===== src/rtl/regfile_write_arbiter.sv =====
// rtl/regfile_write_arbiter.sv - register-file write port shared by writeback and a queued auxiliary source
module regfile_write_arbiter #(
  parameter int DEPTH    = 2,
  parameter int MAX_WAIT = 4
) (
  input  logic                     clock,
  input  logic                     reset,
  input  logic                     wb_reg_en,
  input  logic [4:0]               wb_reg_addr,
  input  logic [31:0]              wb_reg_data,
  input  logic                     aux_valid,
  output logic                     aux_ready,
  input  logic [4:0]               aux_addr,
  input  logic [31:0]              aux_data,
  output logic                     rf_we,
  output logic [4:0]               rf_addr,
  output logic [31:0]              rf_data,
  output logic                     arb_stall,
  output logic [$clog2(DEPTH):0]   aux_count
);

  localparam int AW = $clog2(DEPTH);
  localparam int CW = AW + 1;

  logic [4:0]       r_addr [DEPTH];
  logic [31:0]      r_data [DEPTH];
  logic [DEPTH-1:0] r_live;
  logic [AW-1:0]    r_wr_ptr;
  logic [AW-1:0]    r_rd_ptr;
  logic [CW-1:0]    r_count;
  logic [3:0]       r_wait;

  logic w_empty;
  logic w_full;
  logic w_stall;
  logic w_wb_grant;
  logic w_push;
  logic w_pop;
  logic w_push_live;

  assign w_empty    = (r_count == '0);
  assign w_full     = (r_count == CW'(DEPTH));
  assign w_stall    = !w_empty && (r_wait == 4'(MAX_WAIT));
  assign w_wb_grant = wb_reg_en && (wb_reg_addr != 5'd0) && !w_stall;
  assign w_pop      = !w_wb_grant && !w_empty;
  assign w_push     = aux_valid && !w_full;
  // A push to the register writeback is overwriting this cycle is already stale.
  assign w_push_live = (aux_addr != 5'd0) && !(w_wb_grant && (aux_addr == wb_reg_addr));

  assign aux_ready = !w_full;
  assign arb_stall = w_stall;
  assign aux_count = r_count;

  always_comb begin
    rf_we   = 1'b0;
    rf_addr = 5'd0;
    rf_data = 32'd0;
    if (w_wb_grant) begin
      rf_we   = 1'b1;
      rf_addr = wb_reg_addr;
      rf_data = wb_reg_data;
    end else if (w_pop && r_live[r_rd_ptr]) begin
      rf_we   = 1'b1;
      rf_addr = r_addr[r_rd_ptr];
      rf_data = r_data[r_rd_ptr];
    end
    if (reset) begin
      rf_we = 1'b0;
    end
  end

  always_ff @(posedge clock) begin
    if (w_push && !reset) begin
      r_addr[r_wr_ptr] <= aux_addr;
      r_data[r_wr_ptr] <= aux_data;
    end
  end

  always_ff @(posedge clock) begin
    if (reset) begin
      r_wr_ptr <= '0;
      r_rd_ptr <= '0;
      r_count  <= '0;
      r_wait   <= 4'd0;
      r_live   <= '0;
    end else begin
      // Writeback is program-newer, so it kills any queued write to the same register.
      for (int i = 0; i < DEPTH; i++) begin
        if (w_wb_grant && (r_addr[i] == wb_reg_addr)) begin
          r_live[i] <= 1'b0;
        end
      end
      if (w_push) begin
        r_live[r_wr_ptr] <= w_push_live;
        r_wr_ptr         <= r_wr_ptr + AW'(1);
      end
      if (w_pop) begin
        r_rd_ptr <= r_rd_ptr + AW'(1);
      end
      case ({w_push, w_pop})
        2'b10:   r_count <= r_count + CW'(1);
        2'b01:   r_count <= r_count - CW'(1);
        default: r_count <= r_count;
      endcase
      if (w_empty || w_pop) begin
        r_wait <= 4'd0;
      end else if (r_wait < 4'(MAX_WAIT)) begin
        r_wait <= r_wait + 4'd1;
      end
    end
  end

endmodule


===== config.mk =====
export PLATFORM = ihp-sg13g2
export DESIGN_NAME = regfile_write_arbiter
export DESIGN_NICKNAME = d
export VERILOG_FILES = /design/src/rtl/regfile_write_arbiter.sv
export SDC_FILE = /design/constraint.sdc
export NUM_CORES = 1
export LEC_CHECK = 0
export BUFFER_PORTS_ARGS = -buffer_cell sg13g2_buf_1
export CAP_MARGIN = 25
export CELL_PAD_IN_SITES_DETAIL_PLACEMENT = 0
export CELL_PAD_IN_SITES_GLOBAL_PLACEMENT = 1
export CORE_ASPECT_RATIO = 0.7
export CORE_MARGIN = 35
export CORE_UTILIZATION = 44
export CTS_CLUSTER_SIZE = 4
export DETAILED_ROUTE_END_ITERATION = 12
export PLACE_DENSITY = 0.9
export SETUP_SLACK_MARGIN = 0.1
export SLEW_MARGIN = 30
export SYNTH_ARGS = -nofsm -noshare
export SYNTH_HDL_FRONTEND = slang
export SYNTH_SLANG_ARGS = --single-unit

===== constraint.sdc =====
create_clock -name clock -period 1.77 [get_ports clock]
set_clock_uncertainty 0.05 [all_clocks]
set_input_delay 0.354 -clock clock [delete_from_list [all_inputs] [get_ports clock]]
set_output_delay 0.354 -clock clock [all_outputs]
set_load 0.02 [all_outputs]

---- Yosys cells after proc, flatten, opt, wreduce, memory -nomap -nowiden ----
Memory sizes are Yosys's and may differ from the RTL's. A register that Yosys moved wholly into a read port is not among the register bits.
Index checks and enable logic that the tools add are counted.
storage, ports and cells
  register bits after elaboration ......... 10
  memory bits (writable) .................. 74
  bits of input ports ..................... 78
  output and inout bits ................... 42
  word-level logic and storage cells ...... 71
  memories ................................ 2
cells by class
  add/sub/neg operators ................... 5
  $lt $le $gt $ge ......................... 4
  equal/unequal tests ..................... 7
  mux-type cells .......................... 24
  reduce and logical (&&, ||, !) cells .... 24
memory list
  memory  words  width  read ports  clocked after memory_dff  write ports  line  source
  r_data  2      32     1           1                         1            26    logic [31:0] r_data [DEPTH];
  r_addr  2      5      3           1                         1            25    logic [4:0] r_addr [DEPTH];
operators by type and width
  cell                                                 number
  two-way mux 32 bit                                   2
  two-way mux 1 bit                                    16
  == test 5 bit                                        3
  logical AND 1 bit                                    12
  two-way mux 5 bit                                    2
  nonzero test 5 bit                                   2
  logical NOT 1 bit                                    6
  adder 4 x 1 -> 4 bit (second input constant)         1
  == test 2 bit (second input constant)                2
  == test 4 x 3 -> 1 bit (second input constant)       1
  < comparator 1 x 2 -> 1 bit (second input constant)  2
  < comparator 4 x 3 -> 1 bit (second input constant)  1
  one-hot mux 2 bit (2 select lines)                   1
  adder 1 bit (second input constant)                  2
  adder 2 x 1 -> 2 bit (second input constant)         1
  bitwise mux 2 bit                                    1
  == test 2 x 1 -> 1 bit (second input constant)       1
  logical NOT 2 bit                                    1
  two-way mux 2 bit                                    1
  nonzero test 2 bit                                   1
  OR reduction 2 bit                                   1
  subtractor 2 x 1 -> 2 bit (second input constant)    1
  demux 1 bit (select 1 bit)                           1
  >= comparator 1 bit (second input constant)          1
  logical OR 1 bit                                     1

---- Longest topological paths before layout ----
Gate-level depths: netlist (run 1).
  depth in word-level cells ............... 11
  mapped depth ............................ 9
  gate-level depth less buffers ........... 5

---- Worst setup path before layout (run 1) ----
No wires, ideal clock.
  path type ............................... register to output
  start point ............................. register r_count[1], in the netlist aux_count[1]
  end point ............................... output port rf_data[16]
  data arrival time ....................... 1386 ps
  data required time ...................... 1366 ps
  path slack .............................. -20 ps
  stages on the path, launching flop included .. 10
  path buffers ............................ 4
  cell sequence ........................... dfrbpq_1 -> buf_8 -> nor2_2 -> nor4_2 -> nor3_1 -> buf_4 -> or3_1 -> buf_8 -> buf_8 -> o21ai_1
on the way
  cells in the longest elaborated chain, start to end .. 10
ends and longest elaborated chain
  element                 line  source
  from (decl)             30    logic [CW-1:0] r_count;
  from (signal assigned)  101   2'b10: r_count <= r_count + CW'(1);
  from (signal assigned)  102   2'b01: r_count <= r_count - CW'(1);
  from (signal assigned)  103   default: r_count <= r_count;
  logical NOT 2 bit *     41    assign w_empty = (r_count == '0);
  logical NOT 1 bit *     43    assign w_stall = !w_empty && (r_wait == 4'(MAX_WAIT));
  logical AND 1 bit *     43
  via arb_stall           18    output logic arb_stall,
  logical NOT 1 bit *     44    assign w_wb_grant = wb_reg_en && (wb_reg_addr != 5'd0) && !w_stall;
  logical AND 1 bit *     44
  logical NOT 1 bit       45    assign w_pop = !w_wb_grant && !w_empty;
  logical AND 1 bit       45
  logical AND 1 bit       62    end else if (w_pop && r_live[r_rd_ptr]) begin
  two-way mux 32 bit      62
  two-way mux 32 bit *    58    if (w_wb_grant) begin
  to (decl)               17    output logic [31:0] rf_data,
Mark *: on every way through the listed nets, which the timed path passes. The rest lies on a longest branch.

---- Worst setup path in the final report (run 1) ----
  start point ............................. input port wb_reg_addr[1]
  end point ............................... output port rf_addr[1]
on the way
  cells in the longest elaborated chain, start to end .. 8
ends and longest elaborated chain
  element                         line  source
  from (decl)                     9     input logic [4:0] wb_reg_addr,
  nonzero test 5 bit              44
  logical AND 1 bit (2 in a row)  44
  logical NOT 1 bit               45
  logical AND 1 bit               45
  logical AND 1 bit               62
  two-way mux 5 bit               62
  two-way mux 5 bit *             58
  to (decl)                       16    output logic [4:0] rf_addr,
Every way passes the cells marked *; elsewhere a longest branch is shown, timed or not.

==> metrics.md, run 1 <==
| Metric | Value |
|---|---|
| Status | `finished, violations left` |
| Violated checks | `fanout limit, setup timing` |
| Post-DP HPWL | `14900 um` |
| Mean Syn Cell Area | `19.1 um2` |
| H-tree depth | `4` |
| Final instance area | `0.0107 mm2` |
| Via count | `3521` |
| Die width | `232 um` |
| Crit end category | `output pin` |
| Initial antenna violation count | `0` |
| Pwr Density | `567 mW/mm2` |
| Root Buffer | `buf_8` |
| Metal2 Usage GRT | `12.7%` |
| Max_slew headroom | `90.6%` |
| Final setup violation count | `34` |
| Final ANT Viol Nets | `0` |
| Buffers on Ports | `119` |
| Max-fanout violation count | `1` |
| Worst Path Max Fanout | `6` |
| Reg clk slew, reported paths | `0.03 ns` |
| Metal4 Use GR | `0%` |
| Tightest Pin Transition | `0.235 ns` |
| Max IR drop VDD | `0.00533 V` |
| Vias per cell | `5.16` |
| Fill cells | `924` |
| Cells along the critical path | `buf_1, nor4_2, nor2b_1, nor3_2, or3_1, buf_8, buf_16, o21ai_1, buf_2` |
| Worst Setup Path Type | `in2out` |
| Worst r2r dst | `r_data[1][22]` |
| Total gr overflow | `0` |
| Pin count of the biggest net entering global routing | `17` |
| Cell Area, Synth | `0.00806 mm2` |
| Hold Path Depth | `2` |
| Synth Warn # | `1` |
| Worst Path Arrival | `1.45 ns` |
| Synth Flop Type | `dfrbpq_1` |
| Clk sinks | `85` |
| First-pass GRT wire length | `27100 um` |
| Reg-to-reg startpoint | `aux_count[0]` |
| Hold EP | `r_data[1][2]` |
| Area Growth Syn to Fin | `33.0%` |
| Dpl cell area | `0.00962 mm2` |
| Endpoints failing hold | `0` |
| GRT Overall Usage | `5.69%` |
| Die area | `0.0425 mm2` |
| Starting DRT DRC Count | `113` |
| Final RePlAce weighted congestion | `0.566` |
| Hold buffer count at CTS | `0` |
| Post-Synthesis Cells | `423` |
| Tmin final | `1.86 ns` |
| Vias in the first global route | `3778` |
| Worst Path Required | `1.37 ns` |
| Max Cap Viol | `0` |
| Nets@finish | `751` |
| #FFs+latches synth | `85` |
| Most frequent cells in the layout | `buf_1, tiehi, dfrbpq_1` |
| Metal3 GRT Util | `10.3%` |
| Startpoint Class | `primary input` |
| HP Class | `in2reg` |
| Final worst-path setup slack | `-0.0883 ns` |
| Insertion delay to the later sink of the worst-skew pair | `0.30 ns` |
| Io pins | `120` |
| WP buf/inv | `4` |
| Leakage | `509 nW` |
| Share of cells above drive strength 1 | `12.5%` |
| Routed len/inst | `26.7 um` |
| R2R cell count | `7` |
| Antenna cell count | `0` |
| Fin crit share | `105%` |
| Most common cell after layout, fill and taps aside | `buf_1` |
| TritonRoute pass-1 iters | `4` |
| Core Rows | `29` |
| Hold Crit Start | `aux_data[2]` |
| Fmax | `538 MHz` |
| Seq/Total Area, Yosys | `51.7%` |
| Max stage delay on crit path | `0.18 ns` |
| CP max-delay cell | `or3_1` |
| DIE HEIGHT | `183 um` |
| Flop-to-flop setup slack | `0.26 ns` |
| DRC | `0` |
| Slew Viols, Final | `0` |
| Global-route layer with the greatest usage | `Metal2` |
| CORE AREA | `0.0177 mm2` |
| Tap Cells | `0` |
| Yosys cell types | `26` |
| CTS max path bufs | `2` |
| Initial Utilization | `45.6%` |
| Final WL | `18200 um` |
| TritonCTS clock tree | `done` |
| TritonCTS buffer count | `17` |
| RSZ-0062 raised after global routing | `yes` |
| CP delay by family, top | `simple AND/OR/NAND/NOR gates` |
| Place WS | `-0.104 ns` |
cells in the mapped netlist, drive strengths merged (4+ instances only):
| master | number | area share [%] |
|---|---|---|
| a21o | 4 | 0.63 |
| buf | 35 | 5.1 |
| xor2 | 8 | 1.4 |
| nor2b | 41 | 4.6 |
| nand3 | 4 | 0.45 |
| nand2 | 44 | 4.0 |
| inv | 4 | 0.27 |
| xnor2 | 9 | 1.6 |
| mux2 | 75 | 17 |
| nor3 | 6 | 0.68 |
| nor4 | 7 | 1.1 |
| nor2 | 4 | 0.45 |
| o21ai | 40 | 4.5 |
| dfrbpq | 85 | 52 |
| a21oi | 46 | 5.2 |
kinds of logic (layout without fill, tap and decap cells):
family | after synthesis | after routing | synth area share, %
other | 1 | 85 | 0.0900
multiplexers | 75 | 75 | 16.9
XOR/XNOR | 17 | 17 | 3.06
buffers and inverters | 39 | 214 | 5.38
flip-flops | 85 | 85 | 51.7
AND/OR/NAND/NOR | 116 | 116 | 12.6
AO/OA/AOI/OAI | 90 | 90 | 10.3
sequential cells by signal, indices dropped and copies added, names as in the netlist, named ones only:
name / count
r_data: 64
r_addr: 10
r_wait: 4
aux_count: 2
r_live: 2
r_rd_ptr: 1
r_wr_ptr: 1
worst reg2reg max path, delay by kind of cell, from the launching register on:
kind	cells	stage delay [ns]
flip-flops	1	0.20
AND/OR/NAND/NOR	3	0.50
buffers and inverters	3	0.45
multiplexers	1	0.19
routing by layer:
layer,wire length (um),part of all wire (%)
Metal5,0,0
Metal4,124,0.68
Metal3,9000,49
Metal2,9120,50
how the worst max path moves through the flow:
stage,startpoint,endpoint,cells past startpoint
after floorplan,aux_count[0],rf_data[16],9
after global placement,wb_reg_addr[0],rf_data[4],9
after detailed placement,wb_reg_addr[1],rf_data[8],9
after CTS,r_wait[3],rf_data[8],8
after global routing,aux_count[1],rf_data[8],8
final,wb_reg_addr[1],rf_addr[1],9
power breakdown:
group / switching, mW / total [mW] / internal [mW]
Clock: 0.616 / 1.99 / 1.37
Sequential: 0.155 / 3.29 / 3.14
Combinational: 0.354 / 0.803 / 0.449
Total: 1.13 / 6.08 / 4.95
metrics by stage:
| stage | cells | hold slack [ns] | util, % | TNS (ns) | power [mW] |
|---|---|---|---|---|---|
| final | 682 | 0.208 | 60.6 | -1.11 | 6.08 |
| after global routing | 682 | 0.183 | 60.6 | -5.19 | 6.30 |
| after CTS | 675 | 0.188 | 60.0 | -2.53 | 6.11 |
| after detailed placement | 645 | 0.239 | 54.4 | -1.76 | 4.08 |
| after global placement | 645 | 0.234 | 54.4 | -0.712 | 4.04 |
| after floorplan | 507 | 0.216 | - | 0 | 3.85 |
cell type report:
class | count | area, um2 | share of cell area, %
Sequential cell | 85 | 4170 | 38.9
Inverter | 4 | 21.8 | 0.203
Clock buffer | 17 | 749 | 6.99
Clock inverter | 11 | 59.9 | 0.559
Timing Repair Buffer | 182 | 1620 | 15.1
Tie cell | 85 | 617 | 5.75
Multi-Input combinational cell | 298 | 3480 | 32.4
repair_timing:
| action | 4_1_cts | 5_1_grt |
|---|---|---|
| setup buffers | 2 | 7 |
| pin swaps | 3 | 4 |
| endpoints found under the setup margin | 38 | 38 |
| gates resized for setup | 51 | 6 |
Power figures use the tool's default switching activity.
==> run 2: changes to the inputs <==
--- a/config.mk
+++ b/config.mk
@@ -14,6 +14,7 @@
 export CORE_UTILIZATION = 44
 export CTS_CLUSTER_SIZE = 4
 export DETAILED_ROUTE_END_ITERATION = 12
+export MAX_ROUTING_LAYER = Metal4
 export PLACE_DENSITY = 0.9
 export SETUP_SLACK_MARGIN = 0.1
 export SLEW_MARGIN = 30
==> run 2 against run 1 <==
Net effect:
- the run still ends with fanout limit, setup timing unresolved
- global-route usage rose by 2.2 points
- combinational power barely moved
- non-clock buffer count did not move
- via count rose by 0.71%
- first-iteration DRC count rose by 2.7%
- clock-buffer cell count did not move
- total power fell by 0.12%
- sequential power barely moved
- clock power barely moved
- critical endpoint unchanged
- largest power group unchanged
==> metrics.md, run 2 (synthesized netlist as in run 1, its figures left out) <==
| Metric | Value |
|---|---|
| Status | `finished, violations left` |
| Violated checks | `fanout limit, setup timing` |
| Io pins | `120 (unchanged)` |
| Core Rows | `29 (unchanged)` |
| RSZ-0062 raised after global routing | `yes` |
| DRC | `0 (unchanged)` |
| Reg clk slew, reported paths | `0.03 ns (about the same)` |
| Startpoint Class | `primary input` |
| Metal4 Routed Length | `249 um (+100%)` |
| WP buf/inv | `4 (unchanged)` |
| Largest regs | `r_data x64, r_addr x10, r_wait x4` |
| Largest register FFs | `64 (unchanged)` |
| HP Class | `in2reg` |
| Final WL | `18200 um (about the same)` |
| Routed len/inst | `26.7 um (about the same)` |
| Root Buffer | `buf_8` |
| Max_slew headroom | `90.5% (-0.16 points)` |
| Fmax | `543 MHz (+0.91%)` |
| Worst Path Max Fanout | `6 (unchanged)` |
| H-tree depth | `4 (unchanged)` |
| Nets@finish | `751 (unchanged)` |
| Hold Path Depth | `2 (unchanged)` |
| CTS max path bufs | `2 (unchanged)` |
| Max Cap Viol | `0 (unchanged)` |
| Final worst-path setup slack | `-0.0714 ns (+0.0168 ns)` |
| Vias in the first global route | `3793 (+0.40%)` |
| Final RePlAce weighted congestion | `0.707 (+25%)` |
| Vias per cell | `5.20 (+0.71%)` |
| Most flop-heavy register | `r_data` |
| Via count | `3546 (+0.71%)` |
| Leakage | `509 nW (about the same)` |
| Fin crit share | `104% (-0.95 points)` |
| Final setup violation count | `34 (unchanged)` |
| Total gr overflow | `0 (unchanged)` |
| Hold EP | `r_data[1][2]` |
| Buffers on Ports | `119 (unchanged)` |
| First-pass GRT wire length | `27200 um (+0.29%)` |
| Die area | `0.0425 mm2 (unchanged)` |
| GRT Overall Usage | `7.88% (+2.2 points)` |
| Die width | `232 um (unchanged)` |
| Post-DP HPWL | `14900 um (unchanged)` |
| Endpoints failing hold | `0 (unchanged)` |
| Max IR drop VDD | `0.00532 V (-0.20%)` |
| Hold Crit Start | `aux_data[2]` |
| Crit end category | `output pin` |
| Antenna cell count | `0 (unchanged)` |
| Cells along the critical path | `buf_1, nor4_2, nor2b_1, nor3_2, or3_1, buf_8, buf_16, o21ai_1, buf_2` |
| Max stage delay on crit path | `0.18 ns (about the same)` |
| Clk sinks | `85 (unchanged)` |
| Tightest Pin Transition | `0.239 ns (+0.00400 ns)` |
| Slew Viols, Final | `0 (unchanged)` |
| Worst r2r dst | `r_data[1][23]` |
| Share of cells above drive strength 1 | `12.3% (-0.15 points)` |
| CORE AREA | `0.0177 mm2 (unchanged)` |
| Starting DRT DRC Count | `116 (+2.7%)` |
| Pin count of the biggest net entering global routing | `17 (unchanged)` |
| CP max-delay cell | `or3_1` |
| Hold_ws | `0.207 ns (-0.00170 ns)` |
| CP delay by family, top | `simple AND/OR/NAND/NOR gates` |
| Sum of routed wire segments on Metal2 | `9010 um (-1.2%)` |
| Tmin final | `1.84 ns (-0.0168 ns)` |
| TritonRoute pass-1 iters | `4 (unchanged)` |
| Initial antenna violation count | `0 (unchanged)` |
| Insertion delay to the later sink of the worst-skew pair | `0.30 ns (about the same)` |
| Max-fanout violation count | `1 (unchanged)` |
| Most common cell after layout, fill and taps aside | `buf_1` |
| DIE HEIGHT | `183 um (unchanged)` |
| Final ANT Viol Nets | `0 (unchanged)` |
| TritonCTS clock tree | `done` |
| Setup TNS | `-1.02 ns (+0.0910 ns)` |
| Hold buffer count at CTS | `0 (unchanged)` |
| Worst Setup Path Type | `in2out` |
| Initial Utilization | `45.6% (unchanged)` |
| Reg-to-reg startpoint | `aux_count[0]` |
| R2R cell count | `7 (unchanged)` |
| Metal3 routed WL | `8970 um (-0.29%)` |
| Flop-to-flop setup slack | `0.24 ns (-0.02 ns)` |
| Pwr Density | `567 mW/mm2 (about the same)` |
| Worst Path Arrival | `1.44 ns (about the same)` |
| TritonCTS buffer count | `17 (unchanged)` |
| Most frequent cells in the layout | `buf_1, tiehi, dfrbpq_1` |
| Worst Path Required | `1.37 ns (about the same)` |
| Area Growth Syn to Fin | `33.0% (about the same)` |
| Tap Cells | `0 (unchanged)` |
[run 2: area by class of cell]
class	count	area, um2
Clock buffer	17	749
Clock inverter	11	59.9
Fill cell	924	6960
Inverter	4	21.8
Multi-Input combinational cell	298	3480
Sequential cell	85	4170
Tie cell	85	617
Timing Repair Buffer	182	1620
[run 2: routing by layer]
| layer | GRT usage, % | share of wire (%) |
|---|---|---|
| Metal2 | 12.8 | 49 |
| Metal3 | 10.2 | 49 |
| Metal4 | 0.0303 | 1.4 |
| Metal5 | - | 0 |
[run 2: timing repair]
action / in CTS / in global routing
endpoints found under the setup margin: 38 / 38
pin swaps: 3 / 4
cloned: 0 / 0
setup buffers: 2 / 7
gates resized for setup: 51 / 5
[run 2: how the worst max path moves through the flow]
stage | end | cells after the start | slack [ns] | start
finish | rf_addr[1] | 9 | -0.07 | wb_reg_addr[1]
global placement | rf_data[4] | 9 | -0.05 | wb_reg_addr[0]
floorplan | rf_data[16] | 9 | 0.02 | aux_count[0]
detailed placement | rf_data[8] | 9 | -0.10 | wb_reg_addr[1]
CTS | rf_data[8] | 8 | -0.10 | r_wait[3]
global route | rf_data[8] | 8 | -0.21 | r_wait[3]
[run 2: report_power, final]
group | internal, mW | total [mW] | switching, mW
clock | 1.37 | 1.98 | 0.610
sequential | 3.14 | 3.29 | 0.154
combinational | 0.449 | 0.803 | 0.354
[run 2: worst register-to-register path: cells and delay by family (launching register included)]
kind	cells	stage delay (ns)
buffers and inverters	3	0.45
and+or+nand+nor	3	0.52
muxes	1	0.19
DFF	1	0.20
[run 2: per-stage QoR]
stage | power (mW) | worst slack [ns] | instance area (um2) | util [%] | cells
floorplan | 3.85 | 0.0238 | 8780 | - | 507
global placement | 4.04 | -0.0531 | 9620 | 54.4 | 645
detailed placement | 4.08 | -0.104 | 9620 | 54.4 | 645
CTS | 6.11 | -0.105 | 10600 | 60.0 | 675
global route | 6.30 | -0.208 | 10700 | 60.6 | 682
finish | 6.07 | -0.0714 | 10700 | 60.6 | 682
==> run 3: changes to the inputs <==
--- a/config.mk
+++ b/config.mk
@@ -5,17 +5,18 @@
 export SDC_FILE = /design/constraint.sdc
 export NUM_CORES = 1
 export LEC_CHECK = 0
+export ABC_AREA = 1
 export BUFFER_PORTS_ARGS = -buffer_cell sg13g2_buf_1
 export CAP_MARGIN = 25
 export CELL_PAD_IN_SITES_DETAIL_PLACEMENT = 0
 export CELL_PAD_IN_SITES_GLOBAL_PLACEMENT = 1
 export CORE_ASPECT_RATIO = 0.7
 export CORE_MARGIN = 35
-export CORE_UTILIZATION = 44
+export CORE_UTILIZATION = 38
 export CTS_CLUSTER_SIZE = 4
 export DETAILED_ROUTE_END_ITERATION = 12
 export MAX_ROUTING_LAYER = Metal4
-export PLACE_DENSITY = 0.9
+export PLACE_DENSITY = 0.85
 export SETUP_SLACK_MARGIN = 0.1
 export SLEW_MARGIN = 30
 export SYNTH_ARGS = -nofsm -noshare
==> constraint.sdc (replaced) <==
create_clock -name clock -period 1.6 [get_ports clock]
set_clock_uncertainty 0.05 [all_clocks]
set_input_delay 0.32 -clock clock [delete_from_list [all_inputs] [get_ports clock]]
set_output_delay 0.32 -clock clock [all_outputs]
set_load 0.02 [all_outputs]
==> run 3 against run 2 <==
Net effect:
- final area rose by 7.5%
- area after synthesis increased by 6.6%
- via count up 22%
- total power up 9.5%
- flip-flop and latch count unchanged
- critical path type is now reg2out
- register-to-register slack worse by 0.05 ns
- sequential share of layout area is 2.7 points lower
- the flow still finishes with violations (fanout limit, setup timing)
- highest routed layer unchanged
==> metrics.md, run 3 <==
| Metric | Value |
|---|---|
| Starting DRT DRC Count | `110 (-5.2%)` |
| Max-fanout violation count | `1 (unchanged)` |
| Post-DP HPWL | `15900 um (+6.7%)` |
| Total power | `6.65 mW (+9.5%)` |
| Final setup violation count | `39 (+15%)` |
| Final WL | `19700 um (+8.3%)` |
| Violated checks | `fanout limit, setup timing` |
| Area Growth Syn to Fin | `34.1%` |
| Status | `finished, violations left` |
| WP buf/inv | `8 (+4)` |
| Metal3 routed WL | `9160 um (+2.1%)` |
| Core Rows | `32 (+10%)` |
| Most instantiated library cell after synthesis | `o21ai_1` |
| Max IR drop VDD | `0.0143 V (+170%)` |
| Cells along the critical path | `nand2b_2, nand3_1, buf_1, buf_2, buf_2, buf_1, buf_1, buf_1, buf_2, nand2_2, o21ai_1, buf_2` |
| Clk sinks | `85 (unchanged)` |
| GRT Overall Usage | `7.37% (-0.51 points)` |
| CORE AREA | `0.0217 mm2 (+23%)` |
| Startpoint Class | `flop` |
| Final worst-path setup slack | `-0.264 ns (-0.193 ns)` |
| Final instance area | `0.0115 mm2 (+7.5%)` |
| Max Cap Viol | `0 (unchanged)` |
| Tmin final | `1.86 ns` |
| Nets@finish | `948 (+26%)` |
| Final ANT Viol Nets | `0 (unchanged)` |
| HP Class | `in2reg` |
| Vias in the first global route | `4675 (+23%)` |
| Tap Cells | `0 (unchanged)` |
| Seq/Total Area, Yosys | `48.5% (-3.2 points)` |
| TritonCTS clock tree | `done` |
| Io pins | `120 (unchanged)` |
| Max stage delay on crit path | `0.18 ns (about the same)` |
| Share of cells above drive strength 1 | `14.2% (+1.9 points)` |
| Root Buffer | `buf_8` |
| Vias per cell | `4.92 (-5.3%)` |
| CP delay by family, top | `buffers and inverters` |
| Worst Path Max Fanout | `5 (-1)` |
| Final RePlAce weighted congestion | `0.684 (-3.2%)` |
| DIE HEIGHT | `196 um (+6.8%)` |
| TritonRoute pass-1 iters | `4 (unchanged)` |
| Sum of routed wire segments on Metal2 | `10400 um (+15%)` |
| Fmax | `536 MHz` |
| Worst Path Arrival | `1.49 ns (+0.05 ns)` |
| Initial antenna violation count | `0 (unchanged)` |
| Synth top area share | `48.5% (-3.2 points)` |
| Max_slew headroom | `92.7% (+2.2 points)` |
| RSZ-0062 raised after global routing | `yes` |
| CTS max path bufs | `2 (unchanged)` |
| Pin count of the biggest net entering global routing | `17 (unchanged)` |
| Synth Warn # | `1 (unchanged)` |
| Insertion delay to the later sink of the worst-skew pair | `0.29 ns (about the same)` |
| Die width | `250 um (+7.7%)` |
| Total gr overflow | `0 (unchanged)` |
| Most flop-heavy register | `r_data` |
| Post-Synthesis Cells | `588 (+39%)` |
| First-pass GRT wire length | `30000 um (+10%)` |
| TritonCTS buffer count | `17 (unchanged)` |
| Fill cells | `1276 (+38%)` |
| Synth Flop Type | `dfrbpq_1` |
| Routed len/inst | `22.5 um (-16%)` |
| Most common cell after layout, fill and taps aside | `buf_1` |
| Initial Utilization | `39.5% (-6.0 points)` |
| Metal4 Routed Length | `234 um (-6.0%)` |
| Cell Area, Synth | `0.00859 mm2 (+6.6%)` |
| Setup TNS | `-7.08 ns (-6.06 ns)` |
| Pwr Density | `577 mW/mm2 (+1.8%)` |
| Slew Viols, Final | `0 (unchanged)` |
| Yosys cell types | `25 (-3.8%)` |
| Worst Path Required | `1.23 ns (-0.14 ns)` |
| Largest register FFs | `64 (unchanged)` |
| Most frequent cells after synthesis | `o21ai_1, dfrbpq_1, inv_1` |
| Worst Setup Path Type | `reg2out` |
| Largest regs | `r_data x64, r_addr x10, r_wait x4` |
| Largest cells by area after synthesis | `dfrbpq_1, o21ai_1, nand2b_1, inv_1, nor2_1` |
| Mean Syn Cell Area | `14.6 um2 (-23%)` |
| Area leader, netlist | `dfrbpq_1` |
| Tightest Pin Transition | `0.183 ns (-0.0558 ns)` |
| #FFs+latches synth | `85 (unchanged)` |
| Via count | `4329 (+22%)` |
| CP max-delay cell | `dfrbpq_2` |
| Antenna cell count | `0 (unchanged)` |
| Die area | `0.0489 mm2 (+15%)` |
| Reg clk slew, reported paths | `0.03 ns (about the same)` |
| Endpoints failing hold | `0 (unchanged)` |
| Crit end category | `output pin` |
| Leakage | `701 nW (+38%)` |
| H-tree depth | `4 (unchanged)` |
| Most frequent cells in the layout | `buf_1, o21ai_1, inv_1` |
| Buffers on Ports | `119 (unchanged)` |
| Dpl cell area | `0.0102 mm2 (+6.4%)` |
| DRC | `0 (unchanged)` |
| Fin crit share | `117%` |
## run 3: where the power goes
part           internal, mW  switching (mW)
Sequential             3.36           0.145
Combinational         0.509           0.435
Clock                  1.51           0.679
Total                  5.39            1.26
## run 3: routing by layer
layer   GRT usage (%)  share of wire (%)
Metal2           12.5                 52
Metal3           9.17                 46
Metal4              0                1.2
Metal5              -                  0
## run 3: cells by family (layout without fill, tap and decap cells)
| logic type | Yosys count | after routing | share of synthesized area, % |
|---|---|---|---|
| flops | 85 | 85 | 48.5 |
| simple gates | 210 | 210 | 21.4 |
| xor+xnor | 17 | 17 | 2.87 |
| other cells | 1 | 85 | 0.0845 |
| buf+inv | 119 | 326 | 10.6 |
| compound gates | 156 | 156 | 16.5 |
## run 3: stage by stage
| step | cells | setup slack (ns) | utilization [%] | hold slack [ns] |
|---|---|---|---|---|
| after detailed placement | 823 | -0.0954 | 47.2 | 0.230 |
| after global routing | 879 | -0.364 | 53.0 | 0.126 |
| after global placement | 823 | -0.0442 | 47.2 | 0.226 |
| final | 879 | -0.264 | 53.0 | 0.153 |
| after floorplan | 672 | 0.100 | - | 0.215 |
| after CTS | 868 | -0.212 | 52.1 | 0.132 |
## run 3: layout make-up
| type | count | area [um2] | share of cell area (%) |
|---|---|---|---|
| sequential | 85 | 4170 | 36.2 |
| multi-input combinational | 383 | 3530 | 30.7 |
| timing repair buffer | 216 | 1940 | 16.8 |
| clock buffer | 17 | 749 | 6.50 |
| tie | 85 | 617 | 5.36 |
| inverter | 82 | 454 | 3.94 |
| clock inverter | 11 | 59.9 | 0.520 |
## run 3: worst paths after layout
| check | from | to | slack, ns | depth (start not counted) |
|---|---|---|---|---|
| setup reg to reg | r_wait[2] | r_wait[3] | 0.19 | 16 |
| setup / recovery | aux_count[1] | rf_addr[1] | -0.26 | 12 |
| hold / removal | aux_data[20] | r_data[0][20] | 0.15 | 3 |
| hold reg to reg | r_data[1][20] | r_data[1][20] | 0.24 | 2 |
## run 3: worst register-to-register path, stage delays in order, from the launching register on
cell and delay (ns):
dfrbpq_2 0.19, inv_4 0.03, nor2_2 0.03, buf_1 0.06, buf_1 0.06, buf_1 0.06, buf_2 0.07, buf_2 0.07
buf_2 0.07, buf_2 0.07, nand2_2 0.03, nor2b_2 0.04, nor3_2 0.08, buf_2 0.13, nand3_1 0.09, buf_4 0.10
nor2b_1 0.06
## run 3: timing repair
item | in CTS | in global routing
setup buffers | 17 | 11
setup endpoints to repair | 38 | 49
hold buffers | 0 | 0
resized for setup | 51 | 22
pin swaps | 1 | 7
